This design was run with a modified .lib file in place of the original IHP SG13G2 PDK's. Gate delays, capacitances and power were changed (see the excerpt below), so these are not the results of the original IHP SG13G2. The PDK's .lef, .gds and wire RC files are unchanged.

### config.mk
export PLATFORM = ihp-sg13g2
export DESIGN_NAME = uart_receiver
export DESIGN_NICKNAME = d
export VERILOG_FILES = /design/src/rtl/uart_pkg.sv /design/src/rtl/uart_rx_sync.sv /design/src/rtl/uart_receiver.sv
export SDC_FILE = /design/constraint.sdc
export NUM_CORES = 1
export LEC_CHECK = 0
export ABC_AREA = 0
export BUFFER_PORTS_ARGS = -buffer_cell sg13g2_buf_4
export CAP_MARGIN = 20
export CORE_MARGIN = 20
export CORE_UTILIZATION = 50
export CTS_CLUSTER_DIAMETER = 100
export DETAILED_ROUTE_END_ITERATION = 10
export LIB_FILES = /design/modified/sg13g2_stdcell_typ_1p20V_25C.lib
export MAX_ROUTING_LAYER = Metal4
export PLACE_DENSITY_LB_ADDON = 0.08
export SETUP_SLACK_MARGIN = 0.1
export SYNTH_ARGS = -nofsm -noshare
export SYNTH_HDL_FRONTEND = slang
export SYNTH_HIERARCHICAL = 1
export SYNTH_SLANG_ARGS = --single-unit
### constraint.sdc
create_clock -name clk -period 2.2 [get_ports clk]
set_clock_uncertainty 0.1 [all_clocks]
set_input_delay 0.11 -clock clk [delete_from_list [all_inputs] [get_ports clk]]
set_output_delay 0.11 -clock clk [all_outputs]
set_load 0.01 [all_outputs]
### src/rtl/uart_pkg.sv
// Shared UART definitions: receiver state encoding, width helpers and parity-sense constants
// (also intended for the parametrised transmitter).
package uart_pkg;

  typedef enum logic [2:0] {
    IDLE,
    START,
    DATA,
    PARITY,
    STOP
  } uart_rx_state_t;

  localparam int unsigned UART_MIN_DATA_BITS = 5;
  localparam int unsigned UART_MAX_DATA_BITS = 9;
  localparam int unsigned UART_BIT_CNT_W     = $clog2(UART_MAX_DATA_BITS + 1);

  localparam logic UART_PARITY_EVEN = 1'b0;
  localparam logic UART_PARITY_ODD  = 1'b1;

endpackage

### src/rtl/uart_rx_sync.sv
// rx line conditioning: 2-flop synchroniser feeding a 3-sample history with majority vote.
// Everything resets to the idle (high) line level.
module uart_rx_sync (
  input  logic clk_i,
  input  logic rst_i,
  input  logic rx_i,
  output logic sync_o,
  output logic maj_o
);

  logic [1:0] sync_q;
  logic [2:0] hist_q;

  always_ff @(posedge clk_i or posedge rst_i) begin
    if (rst_i) begin
      sync_q <= '1;
      hist_q <= '1;
    end else begin
      sync_q <= {sync_q[0], rx_i};
      hist_q <= {hist_q[1:0], sync_q[1]};
    end
  end

  assign sync_o = sync_q[1];
  assign maj_o  = (hist_q[0] & hist_q[1]) | (hist_q[0] & hist_q[2]) | (hist_q[1] & hist_q[2]);

endmodule

### src/rtl/uart_receiver.sv
// Parametrised UART receiver with centre majority sampling and valid/ready output.
// Define UART_RX_PARITY_EN to add a parity bit per frame and drive parity_err.
module uart_receiver
  import uart_pkg::*;
#(
  parameter int unsigned DATA_BITS  = 8,
  parameter int unsigned OVERSAMPLE = 16,
  parameter int unsigned STOP_BITS  = 1,
  parameter logic        PARITY_ODD = UART_PARITY_EVEN
) (
  input  logic                 clk,
  input  logic                 rst,
  input  logic                 en,
  input  logic                 in,
  output logic [DATA_BITS-1:0] out,
  output logic                 valid,
  input  logic                 ready,
  output logic                 busy,
  output logic                 frame_err,
  output logic                 parity_err,
  output logic                 overrun
);

  localparam int unsigned CW = $clog2(OVERSAMPLE);
  localparam int unsigned BW = UART_BIT_CNT_W;
  localparam logic [CW-1:0] HALF_C = CW'(OVERSAMPLE / 2);

  uart_rx_state_t       state_q, state_d;
  logic [CW-1:0]        cnt_q, cnt_d;
  logic [BW-1:0]        bit_q, bit_d;
  logic [DATA_BITS-1:0] shift_q, shift_d;
  logic                 f_bad_q, f_bad_d;
  logic                 deliver;
  logic                 sync_s, maj_s, tick_last;

  logic [DATA_BITS-1:0] out_q;
  logic                 valid_q, ferr_q, ovr_q;

  uart_rx_sync u_sync (
    .clk_i  (clk),
    .rst_i  (rst),
    .rx_i   (in),
    .sync_o (sync_s),
    .maj_o  (maj_s)
  );

  assign tick_last = (cnt_q == '1);

`ifdef UART_RX_PARITY_EN
  logic p_bad_q, p_bad_d;
`endif

  always_ff @(posedge clk or posedge rst) begin
    if (rst) begin
      state_q <= IDLE;
      cnt_q   <= '0;
      bit_q   <= '0;
      shift_q <= '0;
      f_bad_q <= 1'b0;
`ifdef UART_RX_PARITY_EN
      p_bad_q <= 1'b0;
`endif
    end else begin
      state_q <= state_d;
      cnt_q   <= cnt_d;
      bit_q   <= bit_d;
      shift_q <= shift_d;
      f_bad_q <= f_bad_d;
`ifdef UART_RX_PARITY_EN
      p_bad_q <= p_bad_d;
`endif
    end
  end

  always_comb begin
    state_d = state_q;
    cnt_d   = cnt_q + 1'b1;
    bit_d   = bit_q;
    shift_d = shift_q;
    f_bad_d = f_bad_q;
`ifdef UART_RX_PARITY_EN
    p_bad_d = p_bad_q;
`endif
    deliver = 1'b0;
    unique case (state_q)
      IDLE: begin
        cnt_d = '0;
        if (en && !sync_s) begin
          state_d = START;
          bit_d   = '0;
          f_bad_d = 1'b0;
`ifdef UART_RX_PARITY_EN
          p_bad_d = 1'b0;
`endif
        end
      end
      START: begin
        // Start-bit centre; a high majority here is a glitch, not a frame.
        if (cnt_q == HALF_C) begin
          cnt_d   = '0;
          state_d = maj_s ? IDLE : DATA;
        end
      end
      DATA: begin
        if (tick_last) begin
          shift_d = {maj_s, shift_q[DATA_BITS-1:1]};
          bit_d   = bit_q + 1'b1;
          if (bit_q == BW'(DATA_BITS - 1)) begin
            bit_d = '0;
`ifdef UART_RX_PARITY_EN
            state_d = PARITY;
`else
            state_d = STOP;
`endif
          end
        end
      end
`ifdef UART_RX_PARITY_EN
      PARITY: begin
        if (tick_last) begin
          p_bad_d = maj_s ^ (^shift_q) ^ PARITY_ODD;
          state_d = STOP;
        end
      end
`endif
      STOP: begin
        if (tick_last) begin
          if (!maj_s) f_bad_d = 1'b1;
          bit_d = bit_q + 1'b1;
          if (bit_q == BW'(STOP_BITS - 1)) begin
            bit_d   = '0;
            deliver = 1'b1;
            state_d = IDLE;
          end
        end
      end
      default: state_d = IDLE;
    endcase
    if (!en) begin
      state_d = IDLE;
      deliver = 1'b0;
    end
  end

`ifdef UART_RX_PARITY_EN
  logic perr_q;
`endif

  always_ff @(posedge clk or posedge rst) begin
    if (rst) begin
      out_q   <= '0;
      valid_q <= 1'b0;
      ferr_q  <= 1'b0;
      ovr_q   <= 1'b0;
`ifdef UART_RX_PARITY_EN
      perr_q  <= 1'b0;
`endif
    end else begin
      // A held, unaccepted word wins: the newer frame is dropped and flagged.
      if (deliver) begin
        if (!valid_q || ready) begin
          out_q   <= shift_q;
          ferr_q  <= f_bad_d;
          valid_q <= 1'b1;
`ifdef UART_RX_PARITY_EN
          perr_q  <= p_bad_q;
`endif
        end else begin
          ovr_q <= 1'b1;
        end
      end else if (valid_q && ready) begin
        valid_q <= 1'b0;
      end
      if (!en) ovr_q <= 1'b0;
    end
  end

  assign out       = out_q;
  assign valid     = valid_q;
  assign frame_err = ferr_q;
  assign overrun   = ovr_q;
  assign busy      = (state_q != IDLE);
`ifdef UART_RX_PARITY_EN
  assign parity_err = perr_q;
`else
  assign parity_err = 1'b0;
`endif

endmodule

### ihp-sg13g2_excerpts/config.mk
# Some lines of ihp-sg13g2/config.mk
# A value set with ?= is a default, which the design's own settings replace.
export DONT_USE_CELLS += \
sg13g2_lgcp_1 \
sg13g2_sighold \
sg13g2_slgcp_1 \
sg13g2_dfrbp_2
export MIN_ROUTING_LAYER    ?= Metal2
export MAX_ROUTING_LAYER    ?= Metal5
### ihp-sg13g2_excerpts/tech.lef
# Some lines of ihp-sg13g2/lef/sg13g2_tech.lef
LAYER Metal1
  TYPE ROUTING ;
  DIRECTION HORIZONTAL ;
  PITCH 0.42 ;
  WIDTH 0.16 ;
END Metal1
LAYER Metal2
  TYPE ROUTING ;
  DIRECTION VERTICAL ;
  PITCH 0.48 ;
  WIDTH 0.20 ;
END Metal2
LAYER Metal3
  TYPE ROUTING ;
  DIRECTION HORIZONTAL ;
  PITCH 0.42 ;
  WIDTH 0.20 ;
END Metal3
LAYER Metal4
  TYPE ROUTING ;
  DIRECTION VERTICAL ;
  PITCH 0.48 ;
  WIDTH 0.20 ;
END Metal4
LAYER Metal5
  TYPE ROUTING ;
  DIRECTION HORIZONTAL ;
  PITCH 0.42 ;
  WIDTH 0.20 ;
END Metal5
# Some lines of ihp-sg13g2/lef/sg13g2_stdcell.lef
SITE CoreSite
  CLASS CORE ;
  SIZE 0.48 BY 3.78 ;
END CoreSite
### ihp-sg13g2_excerpts/setRC.tcl
# Some lines of ihp-sg13g2/setRC.tcl
# Resistance in kohm and capacitance in pF, per um of wire. Final timing uses extracted values instead.
set_layer_rc -layer Metal2 -resistance 2.53519E-03 -capacitance 1.69121E-04
set_layer_rc -layer Metal3 -resistance 1.54329E-03 -capacitance 1.82832E-04
set_layer_rc -layer Metal4 -resistance 6.31424E-04 -capacitance 1.66454E-04
set_layer_rc -layer Metal5 -resistance 6.84051E-04 -capacitance 8.57431E-05
set_wire_rc -signal -resistance 2.07259E-03 -capacitance 1.73072E-04
set_wire_rc -clock -resistance 2.48603E-03 -capacitance 1.44812E-04
### ihp-sg13g2_excerpts/modified/cells.lib
/* modified .lib: these are not the original PDK's values */
/* An excerpt, not the whole library; the values are the modified ones that the flow read. It holds,
   for a selection of cell families, the type with the most instances after synthesis (run 1). Some
   cells of the worst setup path after layout (run 1) are included. Delay tables are given for some
   arcs of that path, cut to the rows and columns near its slews and loads. Of an arc's conditions,
   only those that set its delay on the path are kept. Further tables are examples, with their first
   few index points only. Other cells, attributes and tables are omitted. */
/* /design/modified/sg13g2_stdcell_typ_1p20V_25C.lib (modified) */
library (sg13g2_stdcell_typ_1p20V_25C) {
  delay_model : table_lookup;
  capacitive_load_unit (1,pf);
  leakage_power_unit : "1pW";
  time_unit : "1ns";
  voltage_unit : "1V";
  nom_voltage : 1.2;
  power_lut_template (POWER_7x7ds1) {
    variable_1 : input_transition_time;
    variable_2 : total_output_net_capacitance;
  }
  lu_table_template (TIMING_DELAY_7x7ds1) {
    variable_1 : input_net_transition;
    variable_2 : total_output_net_capacitance;
  }
  power_lut_template (passive_POWER_7x1ds1) {
    variable_1 : input_transition_time;
  }
  cell (sg13g2_a21oi_1) {
    area : 9.072;
    cell_leakage_power : 147.675;
    pin (Y) {
      direction : "output";
      function : "!((A1*A2)+B1)";
      timing () {
        related_pin : "A1";
        timing_sense : negative_unate;
        timing_type : combinational;
        cell_rise (TIMING_DELAY_7x7ds1) {
          index_1 ("0.0186, 0.0966, 0.174");
          index_2 ("0.001, 0.0234");
          values ( \
            "0.0539467, 0.205508", \
            "0.083545, 0.242836", \
            "0.0997471, 0.27422" \
          );
        }
      }
    }
    pin (A1) {
      direction : "input";
      capacitance : 0.00304406;
      rise_capacitance : 0.00301578;
      fall_capacitance : 0.00307234;
    }
    pin (A2) {
      direction : "input";
      capacitance : 0.00307998;
      rise_capacitance : 0.00312678;
      fall_capacitance : 0.00303319;
    }
    pin (B1) {
      direction : "input";
      capacitance : 0.00290707;
      rise_capacitance : 0.00297829;
      fall_capacitance : 0.00283587;
    }
  }
  cell (sg13g2_and2_2) {
    area : 10.8864;
    cell_leakage_power : 260.797;
    pin (X) {
      direction : "output";
      function : "(A*B)";
      timing () {
        related_pin : "A";
        timing_sense : positive_unate;
        timing_type : combinational;
        cell_rise (TIMING_DELAY_7x7ds1) {
          index_1 ("0.0966, 0.174");
          index_2 ("0.001, 0.0468");
          values ( \
            "0.10186, 0.169515", \
            "0.124242, 0.193534" \
          );
        }
      }
    }
    pin (A) {
      direction : "input";
      capacitance : 0.00241171;
      rise_capacitance : 0.00241551;
      fall_capacitance : 0.0024079;
    }
    pin (B) {
      direction : "input";
      capacitance : 0.00242556;
      rise_capacitance : 0.00248084;
      fall_capacitance : 0.00237028;
    }
  }
  cell (sg13g2_buf_1) {
    area : 7.2576;
    pin (X) {
      direction : "output";
      function : "A";
      timing () {
        related_pin : "A";
        timing_sense : positive_unate;
        timing_type : combinational;
        cell_rise (TIMING_DELAY_7x7ds1) {
          index_1 ("0.0186, 0.0966, 0.174");
          index_2 ("0.0234, 0.039, 0.0648");
          values ( \
            "0.14991, 0.206558, 0.300065", \
            "0.193996, 0.250738, 0.344097", \
            "0.222013, 0.278646, 0.372163" \
          );
        }
      }
    }
    pin (A) {
      direction : "input";
      capacitance : 0.00334982;
      rise_capacitance : 0.00339324;
      fall_capacitance : 0.00330639;
    }
  }
  cell (sg13g2_buf_4) {
    area : 14.5152;
    cell_leakage_power : 543.14;
    pin (X) {
      direction : "output";
      function : "A";
    }
    pin (A) {
      direction : "input";
      capacitance : 0.00547918;
      rise_capacitance : 0.00571162;
      fall_capacitance : 0.00524676;
    }
  }
  cell (sg13g2_dfrbpq_1) {
    area : 48.9888;
    cell_leakage_power : 796.405;
    pin (Q) {
      direction : "output";
      function : "IQ";
      timing () {
        related_pin : "CLK";
        timing_sense : non_unate;
        timing_type : rising_edge;
        cell_rise (TIMING_DELAY_7x7ds1) {
          index_1 ("0.0186, 0.0966");
          index_2 ("0.0234, 0.039, 0.0648");
          values ( \
            "0.272514, 0.325793, 0.414193", \
            "0.319433, 0.372855, 0.460815" \
          );
        }
      }
    }
    pin (CLK) {
      direction : "input";
      capacitance : 0.00329592;
      rise_capacitance : 0.00353353;
      fall_capacitance : 0.00301871;
      internal_power () {
        rise_power (passive_POWER_7x1ds1) {
          index_1 ("0.0186, 0.0966");
          values ( \
            "0.0138085, 0.0133256" \
          );
        }
      }
    }
    pin (D) {
      direction : "input";
      capacitance : 0.00168935;
      rise_capacitance : 0.00167734;
      fall_capacitance : 0.00170137;
    }
    pin (RESET_B) {
      direction : "input";
      capacitance : 0.00605313;
      rise_capacitance : 0.00606494;
      fall_capacitance : 0.00604327;
    }
    ff (IQ,IQN) {
      clear : "RESET_B'";
      clocked_on : "CLK";
      next_state : "D";
    }
  }
  cell (sg13g2_inv_1) {
    area : 5.4432;
    cell_leakage_power : 108.996;
    pin (Y) {
      direction : "output";
      function : "!(A)";
      timing () {
        related_pin : "A";
        timing_sense : negative_unate;
        timing_type : combinational;
        cell_rise (TIMING_DELAY_7x7ds1) {
          index_1 ("0.0186, 0.0966");
          index_2 ("0.001, 0.0234, 0.039");
          values ( \
            "0.0289962, 0.119705, 0.180673", \
            "0.0561651, 0.179604, 0.243002" \
          );
        }
      }
    }
    pin (A) {
      direction : "input";
      capacitance : 0.00326889;
      rise_capacitance : 0.00332789;
      fall_capacitance : 0.00320991;
    }
  }
  cell (sg13g2_mux2_1) {
    area : 18.144;
    cell_leakage_power : 376.899;
    pin (X) {
      direction : "output";
      function : "(!S*A0)+(S*A1)";
      timing () {
        related_pin : "S";
        timing_sense : negative_unate;
        timing_type : combinational;
        when : "(A0 * !A1)";
        cell_fall (TIMING_DELAY_7x7ds1) {
          index_1 ("0.174, 0.3294");
          index_2 ("0.001, 0.0234");
          values ( \
            "0.214525, 0.28766", \
            "0.248398, 0.321637" \
          );
        }
      }
      internal_power () {
        related_pin : "S";
        rise_power (POWER_7x7ds1) {
          index_1 ("0.0186, 0.0966, 0.174");
          index_2 ("0.001, 0.0234, 0.039");
          values ( \
            "0.00780602, 0.00813334, 0.00815699", \
            "0.00772747, 0.00803819, 0.00808841", \
            "0.00770064, 0.00795047, 0.00800344" \
          );
        }
      }
    }
    pin (A0) {
      direction : "input";
      capacitance : 0.00375374;
      rise_capacitance : 0.00381106;
      fall_capacitance : 0.00369641;
    }
    pin (A1) {
      direction : "input";
      capacitance : 0.00389422;
      rise_capacitance : 0.00395132;
      fall_capacitance : 0.00383713;
    }
    pin (S) {
      direction : "input";
      capacitance : 0.00681792;
      rise_capacitance : 0.0068804;
      fall_capacitance : 0.00675544;
    }
  }
  cell (sg13g2_nand2_1) {
    area : 7.2576;
    cell_leakage_power : 132.43;
    pin (Y) {
      direction : "output";
      function : "!(A*B)";
    }
    pin (A) {
      direction : "input";
      capacitance : 0.00406916;
      rise_capacitance : 0.00412797;
      fall_capacitance : 0.00401035;
    }
    pin (B) {
      direction : "input";
      capacitance : 0.00419915;
      rise_capacitance : 0.0043654;
      fall_capacitance : 0.00403288;
    }
  }
  cell (sg13g2_nand4_1) {
    area : 10.8864;
    pin (Y) {
      direction : "output";
      function : "!(A*B*C*D)";
      timing () {
        related_pin : "A";
        timing_sense : negative_unate;
        timing_type : combinational;
        cell_fall (TIMING_DELAY_7x7ds1) {
          index_1 ("0.0966, 0.174");
          index_2 ("0.0234, 0.039");
          values ( \
            "0.272196, 0.39639", \
            "0.305772, 0.430748" \
          );
        }
      }
    }
    pin (A) {
      direction : "input";
      capacitance : 0.00404815;
      rise_capacitance : 0.00409248;
      fall_capacitance : 0.00400381;
    }
    pin (B) {
      direction : "input";
      capacitance : 0.00424458;
      rise_capacitance : 0.00438084;
      fall_capacitance : 0.0041083;
    }
    pin (C) {
      direction : "input";
      capacitance : 0.00427099;
      rise_capacitance : 0.00442517;
      fall_capacitance : 0.00411681;
    }
    pin (D) {
      direction : "input";
      capacitance : 0.00422907;
      rise_capacitance : 0.00440099;
      fall_capacitance : 0.00405716;
    }
  }
  cell (sg13g2_nor2_1) {
    area : 7.2576;
    cell_leakage_power : 131.848;
    pin (Y) {
      direction : "output";
      function : "!(A+B)";
      internal_power () {
        related_pin : "B";
        rise_power (POWER_7x7ds1) {
          index_1 ("0.0186, 0.0966, 0.174");
          index_2 ("0.001, 0.0234");
          values ( \
            "0.00171762, 0.00203889", \
            "0.00165348, 0.00184412", \
            "0.00177197, 0.00182711" \
          );
        }
      }
    }
    pin (A) {
      direction : "input";
      capacitance : 0.00374004;
      rise_capacitance : 0.00370498;
      fall_capacitance : 0.00377509;
    }
    pin (B) {
      direction : "input";
      capacitance : 0.00359044;
      rise_capacitance : 0.00368111;
      fall_capacitance : 0.00349977;
    }
  }
  cell (sg13g2_nor3_2) {
    area : 16.3296;
    pin (Y) {
      direction : "output";
      function : "!(A+B+C)";
      timing () {
        related_pin : "B";
        timing_sense : negative_unate;
        timing_type : combinational;
        cell_rise (TIMING_DELAY_7x7ds1) {
          index_1 ("0.3294, 0.6408, 1.263");
          index_2 ("0.001, 0.0468, 0.078");
          values ( \
            "0.109635, 0.337208, 0.464498", \
            "0.130017, 0.413168, 0.553446", \
            "0.160975, 0.526314, 0.694193" \
          );
        }
      }
    }
    pin (A) {
      direction : "input";
      capacitance : 0.00708442;
      rise_capacitance : 0.00700351;
      fall_capacitance : 0.00716533;
    }
    pin (B) {
      direction : "input";
      capacitance : 0.00707471;
      rise_capacitance : 0.00707268;
      fall_capacitance : 0.00707673;
    }
    pin (C) {
      direction : "input";
      capacitance : 0.00685338;
      rise_capacitance : 0.00706407;
      fall_capacitance : 0.00664266;
    }
  }
  cell (sg13g2_o21ai_1) {
    area : 9.072;
    cell_leakage_power : 176.03;
    pin (Y) {
      direction : "output";
      function : "!((A1+A2)*B1)";
      timing () {
        related_pin : "A1";
        timing_sense : negative_unate;
        timing_type : combinational;
        cell_rise (TIMING_DELAY_7x7ds1) {
          index_1 ("0.0186, 0.0966, 0.174");
          index_2 ("0.001, 0.0234");
          values ( \
            "0.0842203, 0.28177", \
            "0.120139, 0.3226", \
            "0.143494, 0.357544" \
          );
        }
      }
    }
    pin (A1) {
      direction : "input";
      capacitance : 0.00350641;
      rise_capacitance : 0.00360275;
      fall_capacitance : 0.00341008;
    }
    pin (A2) {
      direction : "input";
      capacitance : 0.00347422;
      rise_capacitance : 0.00366864;
      fall_capacitance : 0.00327981;
    }
    pin (B1) {
      direction : "input";
      capacitance : 0.00333802;
      rise_capacitance : 0.0034316;
      fall_capacitance : 0.00324443;
    }
  }
  cell (sg13g2_or3_1) {
    area : 12.7008;
    cell_leakage_power : 186.542;
    pin (X) {
      direction : "output";
      function : "(A+B+C)";
      timing () {
        related_pin : "A";
        timing_sense : positive_unate;
        timing_type : combinational;
        cell_rise (TIMING_DELAY_7x7ds1) {
          index_1 ("0.0186, 0.0966, 0.174");
          index_2 ("0.001, 0.0234");
          values ( \
            "0.0819866, 0.16789", \
            "0.133911, 0.220316", \
            "0.169214, 0.257005" \
          );
        }
      }
    }
    pin (A) {
      direction : "input";
      capacitance : 0.00352815;
      rise_capacitance : 0.00354254;
      fall_capacitance : 0.00351378;
    }
    pin (B) {
      direction : "input";
      capacitance : 0.00343758;
      rise_capacitance : 0.00348756;
      fall_capacitance : 0.0033876;
    }
    pin (C) {
      direction : "input";
      capacitance : 0.00326819;
      rise_capacitance : 0.00339917;
      fall_capacitance : 0.00313722;
    }
  }
  cell (sg13g2_tielo) {
    area : 7.2576;
    cell_leakage_power : 87.929;
    pin (L_LO) {
      direction : "output";
      function : "0";
    }
  }
  cell (sg13g2_xnor2_1) {
    area : 14.5152;
    cell_leakage_power : 239.563;
    pin (Y) {
      direction : "output";
      function : "!(A^B)";
      timing () {
        related_pin : "A";
        timing_sense : non_unate;
        timing_type : combinational;
        cell_rise (TIMING_DELAY_7x7ds1) {
          index_1 ("0.0186, 0.0966, 0.174");
          index_2 ("0.001, 0.0234");
          values ( \
            "0.0794183, 0.272166", \
            "0.119629, 0.319131", \
            "0.144609, 0.359696" \
          );
        }
      }
    }
    pin (A) {
      direction : "input";
      capacitance : 0.00680237;
      rise_capacitance : 0.00684253;
      fall_capacitance : 0.00676221;
    }
    pin (B) {
      direction : "input";
      capacitance : 0.00615686;
      rise_capacitance : 0.00618263;
      fall_capacitance : 0.00613108;
    }
  }
}
(results with the modified .lib)
=== Use of the excerpt's cells after synthesis (run 1) ===
{| class="wikitable"
|+ Cells by type
! cell type !! count !! area of all instances (um2)
|-
| dfrbpq_1 || 36 || 1763.6
|-
| mux2_1 || 17 || 308.4
|-
| nor2_1 || 12 || 87.1
|-
| inv_1 || 10 || 54.4
|-
| a21oi_1 || 7 || 63.5
|-
| o21ai_1 || 6 || 54.4
|-
| nand2_1 || 6 || 43.5
|-
| or3_1 || 3 || 38.1
|-
| nand4_1 || 3 || 32.7
|-
| nor3_2 || 2 || 32.7
|-
| buf_4 || 2 || 29.0
|-
| xnor2_1 || 2 || 29.0
|-
| and2_2 || 1 || 10.9
|-
| buf_1 || 1 || 7.3
|-
| tielo || 1 || 7.3
|-
| types not in the excerpt (13) || 31 || 333.8
|-
| all cells || 140 || 2895.7
|}

=== Worst setup path after layout (run 1), arc by arc ===
Loads are pin plus wire capacitance. Wire resistance can move a delay away from a plain table lookup.

* Path kind: reg2reg
* Clock arrival at the launching flip-flop: 0.3241 ns

{| class="wikitable"
|+ Arc by arc
! cell type !! pins !! edges !! wire delay to the input (ns) !! input transition (ns) !! load (pF) !! cell delay (ns)
|-
| dfrbpq_1 || CLK -> Q || rise -> rise || 0.0000 || 0.0548 || 0.0305 || 0.3184
|-
| nand4_1 || A -> Y || rise -> fall || 0.0002 || 0.1588 || 0.0279 || 0.3349
|-
| nor3_2 || B -> Y || fall -> rise || 0.0006 || 0.3350 || 0.0157 || 0.1833
|-
| and2_2 || A -> X || rise -> rise || 0.0001 || 0.1447 || 0.0275 || 0.1553
|-
| buf_1 || A -> X || rise -> rise || 0.0001 || 0.0636 || 0.0519 || 0.2782
|-
| mux2_1 || S -> X || rise -> fall || 0.0006 || 0.2804 || 0.0031 || 0.2445
|}

* Arrival time: 1.8405 ns
* Data required time: 2.2873 ns
* Setup slack: 0.4468 ns

(results with the modified .lib)
==> results.json, run 1 <==
{
  "result_of_the_run": "complete, no violations",
  "track_usage_pct": 6.94,
  "post_synth_instance_area_mm2": 0.00290,
  "top_level_ports": 18,
  "sum_of_routed_wire_length_over_all_layers_um": 4370,
  "cts.root.buffer_cell": "sg13g2_buf_4",
  "antenna_found_initial": 0,
  "netlist-cell-type-count": 28,
  "global_route_track_usage_on_metal4_pct": 0,
  "dieHeight_um": 116,
  "grt_overflow": 0,
  "report.power.total_mw": 1.48,
  "final_hold_viol_count": 0,
  "clk_transition_reported_paths_ns": 0.05,
  "post_synth_inst_count": 140,
  "timing.critical_path.buf_inv": 1,
  "port_buffers": 16,
  "globalRoutemetal2Util_pct": 12.8,
  "tritoncts": "done",
  "synthMostInstantiatedCell": "sg13g2_dfrbpq_1",
  "number_of_global_route_vias_before_repair": 1148,
  "synth_top_cells_by_count": "36 x sg13g2_dfrbpq_1, 17 x sg13g2_mux2_1, 12 x sg13g2_nor2_1, 10 x sg13g2_inv_1, 7 x sg13g2_a21oi_1",
  "finalCritPeriodShare_pct": 79.7,
  "routed-via-count": 1087,
  "post-route-util_pct": 61.2,
  "layout_min_cycle_time_ns": 1.75,
  "synthesis.nets": 145,
  "metal3_usage_pct": 7.73,
  "yosysWarningCount": 4,
  "cp_max_fo": 6,
  "area_growth_pct": 15.2,
  "placedInstanceArea_mm2": 0.00313,
  "critical-path-top-delay-family": "simple AND/OR/NAND/NOR gates",
  "drive_gt1_share_pct": 15.9,
  "min_path_type": "input port to asynchronous set/reset pin",
  "clk-insertion-delay-late_ns": 0.33,
  "critPathKind": "flop to flop",
  "core_region_area_mm2": 0.00545,
  "critical_path.startpoint_type": "flop",
  "synth_top_cells_by_area": "sg13g2_dfrbpq_1 61%, sg13g2_mux2_1 11%, sg13g2_nor2_1 3.0%",
  "route.detailed.drc": 0,
  "tightestPinTransition_ns": 0.460,
  "routed-wl-metal4_um": 86,
  "gr-max-usage-layer": "Metal2",
  "place.gp.congestion": 0.598,
  "wl_metal2_um": 2330,
  "first_pass_grt_wire_length_um": 7300,
  "cts.repair_timing.setup_buffer_count": 0,
  "worst_ep_arrival_time_ns": 1.84,
  "average_via_count_per_standard_cell": 6.18,
  "post-route-cell-area_mm2": 0.00333,
  "ant_nets": 0,
  "endpoint_kind": "flop",
  "timing.slew.headroom_pct": 81.6,
  "count_of_hold_fix_buffers_inserted_at_cts": 3,
  "cts_max_path_buffers": 2,
  "required_ns": 2.29,
  "cts-resized-gates": 0,
  "rsz0062_at_grt": "no",
  "hpwlAfterDp_um": 3290,
  "final.setup.tns_ns": 0,
  "vdd.ir_drop.worst_uv": 2450,
  "clock_sink_count": 36,
  "fanout_violations": 0,
  "placementRows": 19,
  "post_synth.cell_area_avg_um2": 20.7,
  "antenna-diode-count": 0,
  "synth_top_flop_cell": "sg13g2_dfrbpq_1",
  "tapcell.inserted": 0,
  "dieWidth_um": 116,
  "detail_route.iter0.violations": 92,
  "max_freq_mhz": 570,
  "initial_utilization_pct": 53.2,
  "finalNetCount": 179,
  "detailroute.wirelength.metal3_um": 1950,
  "grt_start_max_net_pins": 9,
  "firstDrtPassIters": 4,
  "worstPathCellList": "nand4_1 > nor3_2 > and2_2 > buf_1 > mux2_1",
  "synth_largest_area_cell": "sg13g2_dfrbpq_1",
  "timing.final.setup_violations": 0,
  "powerDensity_mw_per_mm2": 444,
  "htreeDepth": 3,
  "cp_slowest_stage_delay_ns": 0.33,
  "detail_route.wl_per_cell_um": 24.8,
  "slowest_stage": "sg13g2_nand4_1",
  "synth_top_area_share_pct": 60.9,
  "cap_viol_max_count": 0,
  "synth_seq_area_share_pct": 60.9,
  "number_of_synthesized_register_bits": 36,
  "die_area_mm2": 0.0135,
  "cts_inserted_buffers": 9,
  "p_leak_nw": 230,
  "finalMaxSlewViolations": 0
}
## power breakdown
part           switching (mW)  total (mW)  internal [mW]
clock network           0.168       0.304          0.135
registers              0.0102        1.12           1.11
logic                  0.0318      0.0505         0.0187
## layout make-up
class / instances / area, um^2
clock buffers: 13 / 160
fillers: 279 / 2110
inverters: 10 / 54.4
multi-input cells: 89 / 1010
flip-flops and latches: 36 / 1760
tie cells: 1 / 7.26
repair buffers: 27 / 339
## kinds of logic after synthesis
kind of cell / count (synthesis) / synth area share, %
AO/OA/AOI/OAI: 18 / 6.20
AND/OR/NAND/NOR: 51 / 16.5
multiplexers: 17 / 10.7
other: 1 / 0.251
flip-flops: 36 / 60.9
XOR/XNOR: 3 / 1.50
buffers and inverters: 14 / 3.95
## cells in the final DEF (no fill, tap or decap), drive strengths merged
master	count
or2	2
a22oi	1
or3	3
dfrbpq	36
nand4	3
inv	10
nand3b	1
and2	2
tielo	1
dlygate4sd3	3
nor4	4
nor2b	3
a21o	4
or4	1
xor2	1
a21oi	7
o21ai	6
nand3	2
nor3	8
nor2	12
buf	37
xnor2	2
mux2	17
nand2	6
nand2b	4
## routing by layer
metal   part of all wire [%]  vias up
Metal5                     0        -
Metal3                    45       16
Metal4                   2.0        0
Metal2                    53      489
Metal1                     -      582
## registers in the layout, summed over array words and instances, names as in the netlist
| register | cells |
|---|---|
| u_sync/sync_q | 2 |
| valid | 1 |
| u_sync/hist_q | 3 |
| state_q | 3 |
| out | 8 |
| cnt_q | 4 |
| overrun | 1 |
| bit_q | 4 |
| f_bad_q | 1 |
| frame_err | 1 |
| shift_q | 8 |
## path summary, 6_finish.rpt
| kind | to | slack [ns] | start | cells past startpoint |
|---|---|---|---|---|
| min | u_sync/hist_q[1] | 0.12 | rst | 2 |
| min in group clk | u_sync/sync_q[1] | 0.16 | u_sync/sync_q[0] | 0 |
| max | frame_err | 0.45 | cnt_q[0] | 5 |
| max reg2reg | frame_err | 0.45 | cnt_q[0] | 5 |
| max in group asynchronous | cnt_q[0] | 1.36 | rst | 3 |
| min reg2reg | u_sync/sync_q[1] | 0.16 | u_sync/sync_q[0] | 0 |
## per-stage QoR
stage / cells / setup WS [ns] / hold WS, ns
after floorplan: 140 / 0.781 / 0.0779
after global placement: 160 / 0.525 / 0.134
after detailed placement: 160 / 0.438 / 0.144
after CTS: 176 / 0.431 / 0.116
after global routing: 176 / 0.319 / 0.127
final: 176 / 0.447 / 0.124
(Power assumes the default switching activity.)
==> inputs of run 2 (changes only) <==
==> constraint.sdc (replaced) <==
create_clock -name clk -period 1.8 [get_ports clk]
set_clock_uncertainty 0.1 [all_clocks]
set_input_delay 0.09 -clock clk [delete_from_list [all_inputs] [get_ports clk]]
set_output_delay 0.09 -clock clk [all_outputs]
set_load 0.01 [all_outputs]
(results with the modified .lib)
==> results.json, run 2 (synthesized netlist as in run 1, its figures left out) <==
{
  "clk-insertion-delay-late_ns": 0.33,
  "num-fill-cells": 270,
  "first_pass_grt_wire_length_um": 6880,
  "placedInstanceArea_mm2": 0.00314,
  "result_of_the_run": "complete, no violations",
  "route.detailed.drc": 0,
  "initial_utilization_pct": 53.2,
  "clk_transition_reported_paths_ns": 0.06,
  "post-route-util_pct": 61.7,
  "tapcell.inserted": 0,
  "multiInputGateArea_mm2": 0.00101,
  "pwr-share-comb_pct": 3.4,
  "critical-path-top-delay-family": "simple AND/OR/NAND/NOR gates",
  "layout.area.seq_mm2": 0.00176,
  "ant_nets": 0,
  "finalCritPeriodShare_pct": 93.5,
  "sum_of_routed_wire_length_over_all_layers_um": 4190,
  "rsz0062_at_grt": "yes",
  "mostFrequentLayoutCell": "sg13g2_dfrbpq_1",
  "routed-wl-metal4_um": 24,
  "layout_min_cycle_time_ns": 1.68,
  "top_level_ports": 18,
  "max_freq_mhz": 594,
  "final_hold_viol_count": 0,
  "layout_setup_ws_ns": 0.118,
  "cts.root.buffer_cell": "sg13g2_buf_4",
  "average_via_count_per_standard_cell": 6.04,
  "intPower_mw": 1.55,
  "cp_slowest_stage_delay_ns": 0.31,
  "required_ns": 1.89,
  "area_growth_pct": 16.0,
  "timing.critical_path.buf_inv": 2,
  "finalNetCount": 181,
  "cap_viol_max_count": 0,
  "placementRows": 19,
  "crit_top_cell": "sg13g2_buf_1",
  "cp_max_fo": 8,
  "dieHeight_um": 116,
  "place.gp.congestion": 0.597,
  "grt_start_max_net_pins": 9,
  "critical_path.startpoint_type": "flop",
  "detailroute.wirelength.metal3_um": 1960,
  "cts_inserted_buffers": 9,
  "htreeDepth": 3,
  "number_of_global_route_vias_before_repair": 1151,
  "routed-via-count": 1075,
  "slowest_stage": "sg13g2_dfrbpq_1",
  "critPathKind": "flop to flop",
  "timing.slew.headroom_pct": 82.4,
  "top_layer": "Metal4",
  "min_path_type": "input port to asynchronous set/reset pin",
  "antenna-diode-count": 0,
  "fanout_violations": 0,
  "firstDrtPassIters": 4,
  "core_region_area_mm2": 0.00545,
  "power_switching_uw": 257,
  "detail_route.iter0.violations": 79,
  "p_sw_share_pct": 14.2,
  "post-place-ws_ns": 0.205,
  "clock_sink_count": 36,
  "port_buffers": 16,
  "worstPathCellList": "nand4_1 > buf_1 > nor3_2 > and2_2 > buf_1 > mux2_1",
  "worst_ep_arrival_time_ns": 1.77,
  "timing.final.setup_violations": 0,
  "endpoint_kind": "flop",
  "p_leak_nw": 228,
  "report.power.total_mw": 1.81,
  "final.setup.tns_ns": 0,
  "detail_route.wl_per_cell_um": 23.6,
  "share_clk_of_total_power_pct": 20.6,
  "finalMaxSlewViolations": 0,
  "cts-resized-gates": 0,
  "cts_max_path_buffers": 2,
  "antenna_found_initial": 0,
  "drive_gt1_share_pct": 17.4,
  "layout.cells.most_common_list": "36 x sg13g2_dfrbpq_1, 26 x sg13g2_buf_4, 17 x sg13g2_mux2_1, 12 x sg13g2_nor2_1, 11 x sg13g2_buf_1",
  "dieWidth_um": 116,
  "post-route-cell-area_mm2": 0.00336,
  "tightestPinTransition_ns": 0.440,
  "seq_power_share_pct": 76.0,
  "hpwlAfterDp_um": 3050,
  "track_usage_pct": 6.42,
  "tritoncts": "done",
  "vdd.ir_drop.worst_uv": 3300,
  "die_area_mm2": 0.0135,
  "powerDensity_mw_per_mm2": 538,
  "grt_overflow": 0,
  "wl_metal2_um": 2210
}
-- run 2: cell count changes in the layout (fill, tap and decap cells not counted) --
cell	change
sg13g2_buf_2	+2
sg13g2_buf_1	-1
sg13g2_buf_4	+1
-- run 2: per-layer routing --
metal | global-route usage, % | up-vias
Metal5 | - | -
Metal4 | 0 | 0
Metal3 | 7.66 | 12
Metal2 | 11.2 | 478
Metal1 | - | 585
-- run 2: power by group through the flow --
stage / Combinational, mW / Clock [mW] / Sequential, mW
detailed placement: 0.0585 / 0 / 1.40
CTS: 0.0625 / 0.388 / 1.37
global route: 0.0693 / 0.421 / 1.37
finish: 0.0618 / 0.373 / 1.37
floorplan: 0.0418 / 0 / 1.39
global placement: 0.0578 / 0 / 1.40
-- run 2: path summary, 6_finish.rpt --
kind,start,to,slack (ns),cells past startpoint
worst min register to register,u_sync/sync_q[0],u_sync/sync_q[1],0.15,0
max in group asynchronous,rst,out[3],0.96,3
worst max register to register,cnt_q[0],out[7],0.12,6
worst min-delay path,rst,u_sync/sync_q[0],0.09,2
min in group clk,u_sync/sync_q[0],u_sync/sync_q[1],0.15,0
worst max-delay path,cnt_q[0],out[7],0.12,6
-- run 2: area by class of cell --
| type | instances | share of cell area, % |
|---|---|---|
| Sequential cell | 36 | 52.5 |
| Inverter | 10 | 1.62 |
| Multi-Input combinational cell | 89 | 30.1 |
| Timing Repair Buffer | 29 | 10.9 |
| Clock buffer | 13 | 4.75 |
| Tie cell | 1 | 0.216 |
-- run 2: per-stage QoR --
| stage | hold WS (ns) | std cells |
|---|---|---|
| 2_1_floorplan | 0.0579 | 140 |
| 3_3_place_gp | 0.134 | 160 |
| 3_5_place_dp | 0.139 | 160 |
| 4_1_cts | 0.0923 | 176 |
| 5_1_grt | 0.0977 | 178 |
| 6_report | 0.0917 | 178 |
-- run 2: repair_timing --
| action | 4_1_cts | 5_1_grt |
|---|---|---|
| hold endpoints to repair | 6 | 0 |
| setup buffers | 0 | 2 |
| setup endpoints to repair | 0 | 2 |
| hold buffers | 3 | 0 |
==> inputs of run 3 (changes only) <==
--- a/config.mk
+++ b/config.mk
@@ -8,9 +8,10 @@
 export ABC_AREA = 0
 export BUFFER_PORTS_ARGS = -buffer_cell sg13g2_buf_4
 export CAP_MARGIN = 20
-export CORE_MARGIN = 20
-export CORE_UTILIZATION = 50
+export CORE_MARGIN = 18
+export CORE_UTILIZATION = 55
 export CTS_CLUSTER_DIAMETER = 100
+export CTS_CLUSTER_SIZE = 7
 export DETAILED_ROUTE_END_ITERATION = 10
 export LIB_FILES = /design/modified/sg13g2_stdcell_typ_1p20V_25C.lib
 export MAX_ROUTING_LAYER = Metal4
(results with the modified .lib)
==> results.json, run 3 (synthesized netlist as in run 1, its figures left out) <==
{
  "result_of_the_run": "complete, no violations",
  "min_path_type": "input port to asynchronous set/reset pin",
  "hold_slack_ns": 0.118,
  "finalCritPeriodShare_pct": 89.5,
  "rsz0062_at_grt": "no",
  "finalMaxSlewViolations": 0,
  "cp_max_fo": 8,
  "number_of_global_route_vias_before_repair": 1187,
  "tritoncts": "done",
  "r2r_start": "cnt_q[0]",
  "top_layer": "Metal4",
  "critical_path.reg2reg.endpoint": "out[6]",
  "fanout_violations": 0,
  "tapcell.inserted": 0,
  "post-route-cell-area_mm2": 0.00334,
  "detail_route.wl_per_cell_um": 24.1,
  "post-route-util_pct": 68.1,
  "finalNetCount": 179,
  "endpoint_kind": "flop",
  "grt_start_max_net_pins": 9,
  "top_level_ports": 18,
  "setup.worst_path.start": "cnt_q[0]",
  "timing.final.setup_violations": 0,
  "cts.root.buffer_cell": "sg13g2_buf_4",
  "antenna-diode-count": 0,
  "routed-wl-metal4_um": 116,
  "grt_overflow": 0,
  "worst-r2r-cell-count": 5,
  "hpwlAfterDp_um": 3190,
  "critical_path.startpoint_type": "flop",
  "cap_viol_max_count": 0,
  "final.setup.tns_ns": 0,
  "track_usage_pct": 7.77,
  "core_region_area_mm2": 0.00490,
  "placed_cells": 160,
  "worst_ep_arrival_time_ns": 1.69,
  "layout_min_cycle_time_ns": 1.61,
  "average_via_count_per_standard_cell": 6.49,
  "wl_metal2_um": 2200,
  "layout_setup_ws_ns": 0.188,
  "dieHeight_um": 109,
  "placedInstanceArea_mm2": 0.00313,
  "area_growth_pct": 15.2,
  "route.detailed.drc": 0,
  "clk-insertion-delay-late_ns": 0.32,
  "vdd.ir_drop.worst_uv": 4820,
  "post-place-ws_ns": 0.200,
  "worst-r2r-setup-slack_ns": 0.19,
  "antenna_found_initial": 0,
  "layout.cells.most_common_list": "36 x sg13g2_dfrbpq_1, 25 x sg13g2_buf_4, 17 x sg13g2_mux2_1, 12 x sg13g2_nor2_1, 11 x sg13g2_buf_1",
  "port_buffers": 16,
  "critPathKind": "flop to flop",
  "initial_utilization_pct": 59.1,
  "cts_inserted_buffers": 9,
  "tightestPinTransition_ns": 0.455,
  "placementRows": 18,
  "cts_max_path_buffers": 2,
  "first_pass_grt_wire_length_um": 7260,
  "p_leak_nw": 185,
  "powerDensity_mw_per_mm2": 541,
  "critPathCapture": "out[6]",
  "detail_route.iter0.violations": 150,
  "dieWidth_um": 109,
  "clk_transition_reported_paths_ns": 0.06,
  "required_ns": 1.88,
  "timing.slew.headroom_pct": 81.8,
  "drive_gt1_share_pct": 16.5,
  "mostFrequentLayoutCell": "sg13g2_dfrbpq_1",
  "max_freq_mhz": 620,
  "htreeDepth": 3,
  "clock_sink_count": 36,
  "ant_nets": 0,
  "report.power.total_mw": 1.81,
  "die_area_mm2": 0.0118,
  "final_hold_viol_count": 0,
  "routed-via-count": 1143,
  "num-fill-cells": 218,
  "sum_of_routed_wire_length_over_all_layers_um": 4250,
  "detailroute.wirelength.metal3_um": 1930,
  "firstDrtPassIters": 4,
  "finalNonFillerCells": 176,
  "place.gp.congestion": 0.574
}
run 3: cell types whose count changed in the layout (fill, tap and decap cells not counted):
cell	delta
sg13g2_buf_2	-1
sg13g2_buf_4	-1
run 3: area by class of cell:
class / count / area, um^2 / share of cell area [%]
multi-input combinational: 89 / 1010 / 30.3
tie: 1 / 7.26 / 0.218
clock buffer: 13 / 160 / 4.79
inverter: 10 / 54.4 / 1.63
sequential: 36 / 1760 / 52.9
timing repair buffer: 27 / 341 / 10.2
run 3: routing by layer:
metal / vias to the layer above / global-route usage [%]
Metal1: 584 / -
Metal2: 537 / 14.5
Metal3: 22 / 8.59
Metal4: 0 / 0
Metal5: - / -
run 3: timing repair:
item | 4_1_cts | 5_1_grt
gates resized for setup | 0 | 1
setup endpoints to repair | 0 | 2
setup buffers | 0 | 0
endpoints found under the hold margin | 6 | 0
hold buffers | 3 | 0
run 3: worst min path at each step:
stage,from,endpoint,slack [ns],cells after the start
after global placement,u_sync/sync_q[0],u_sync/sync_q[1],0.13,0
after floorplan,in,u_sync/sync_q[0],0.06,1
final,rst,u_sync/hist_q[2],0.12,2
after CTS,rst,u_sync/hist_q[2],0.10,2
after detailed placement,u_sync/sync_q[0],u_sync/sync_q[1],0.14,0
after global routing,rst,u_sync/hist_q[2],0.11,2
run 3: power by group:
group | switching (mW) | internal [mW]
registers | 0.0125 | 1.36
clock network | 0.204 | 0.166
logic | 0.0380 | 0.0229
run 3: worst max-delay path, stage by stage (launching register included):
cell             delay [ns]
sg13g2_dfrbpq_1        0.32
sg13g2_nand4_1         0.29
sg13g2_nor3_2          0.17
sg13g2_and2_2          0.20
sg13g2_buf_1           0.18
sg13g2_mux2_1          0.20
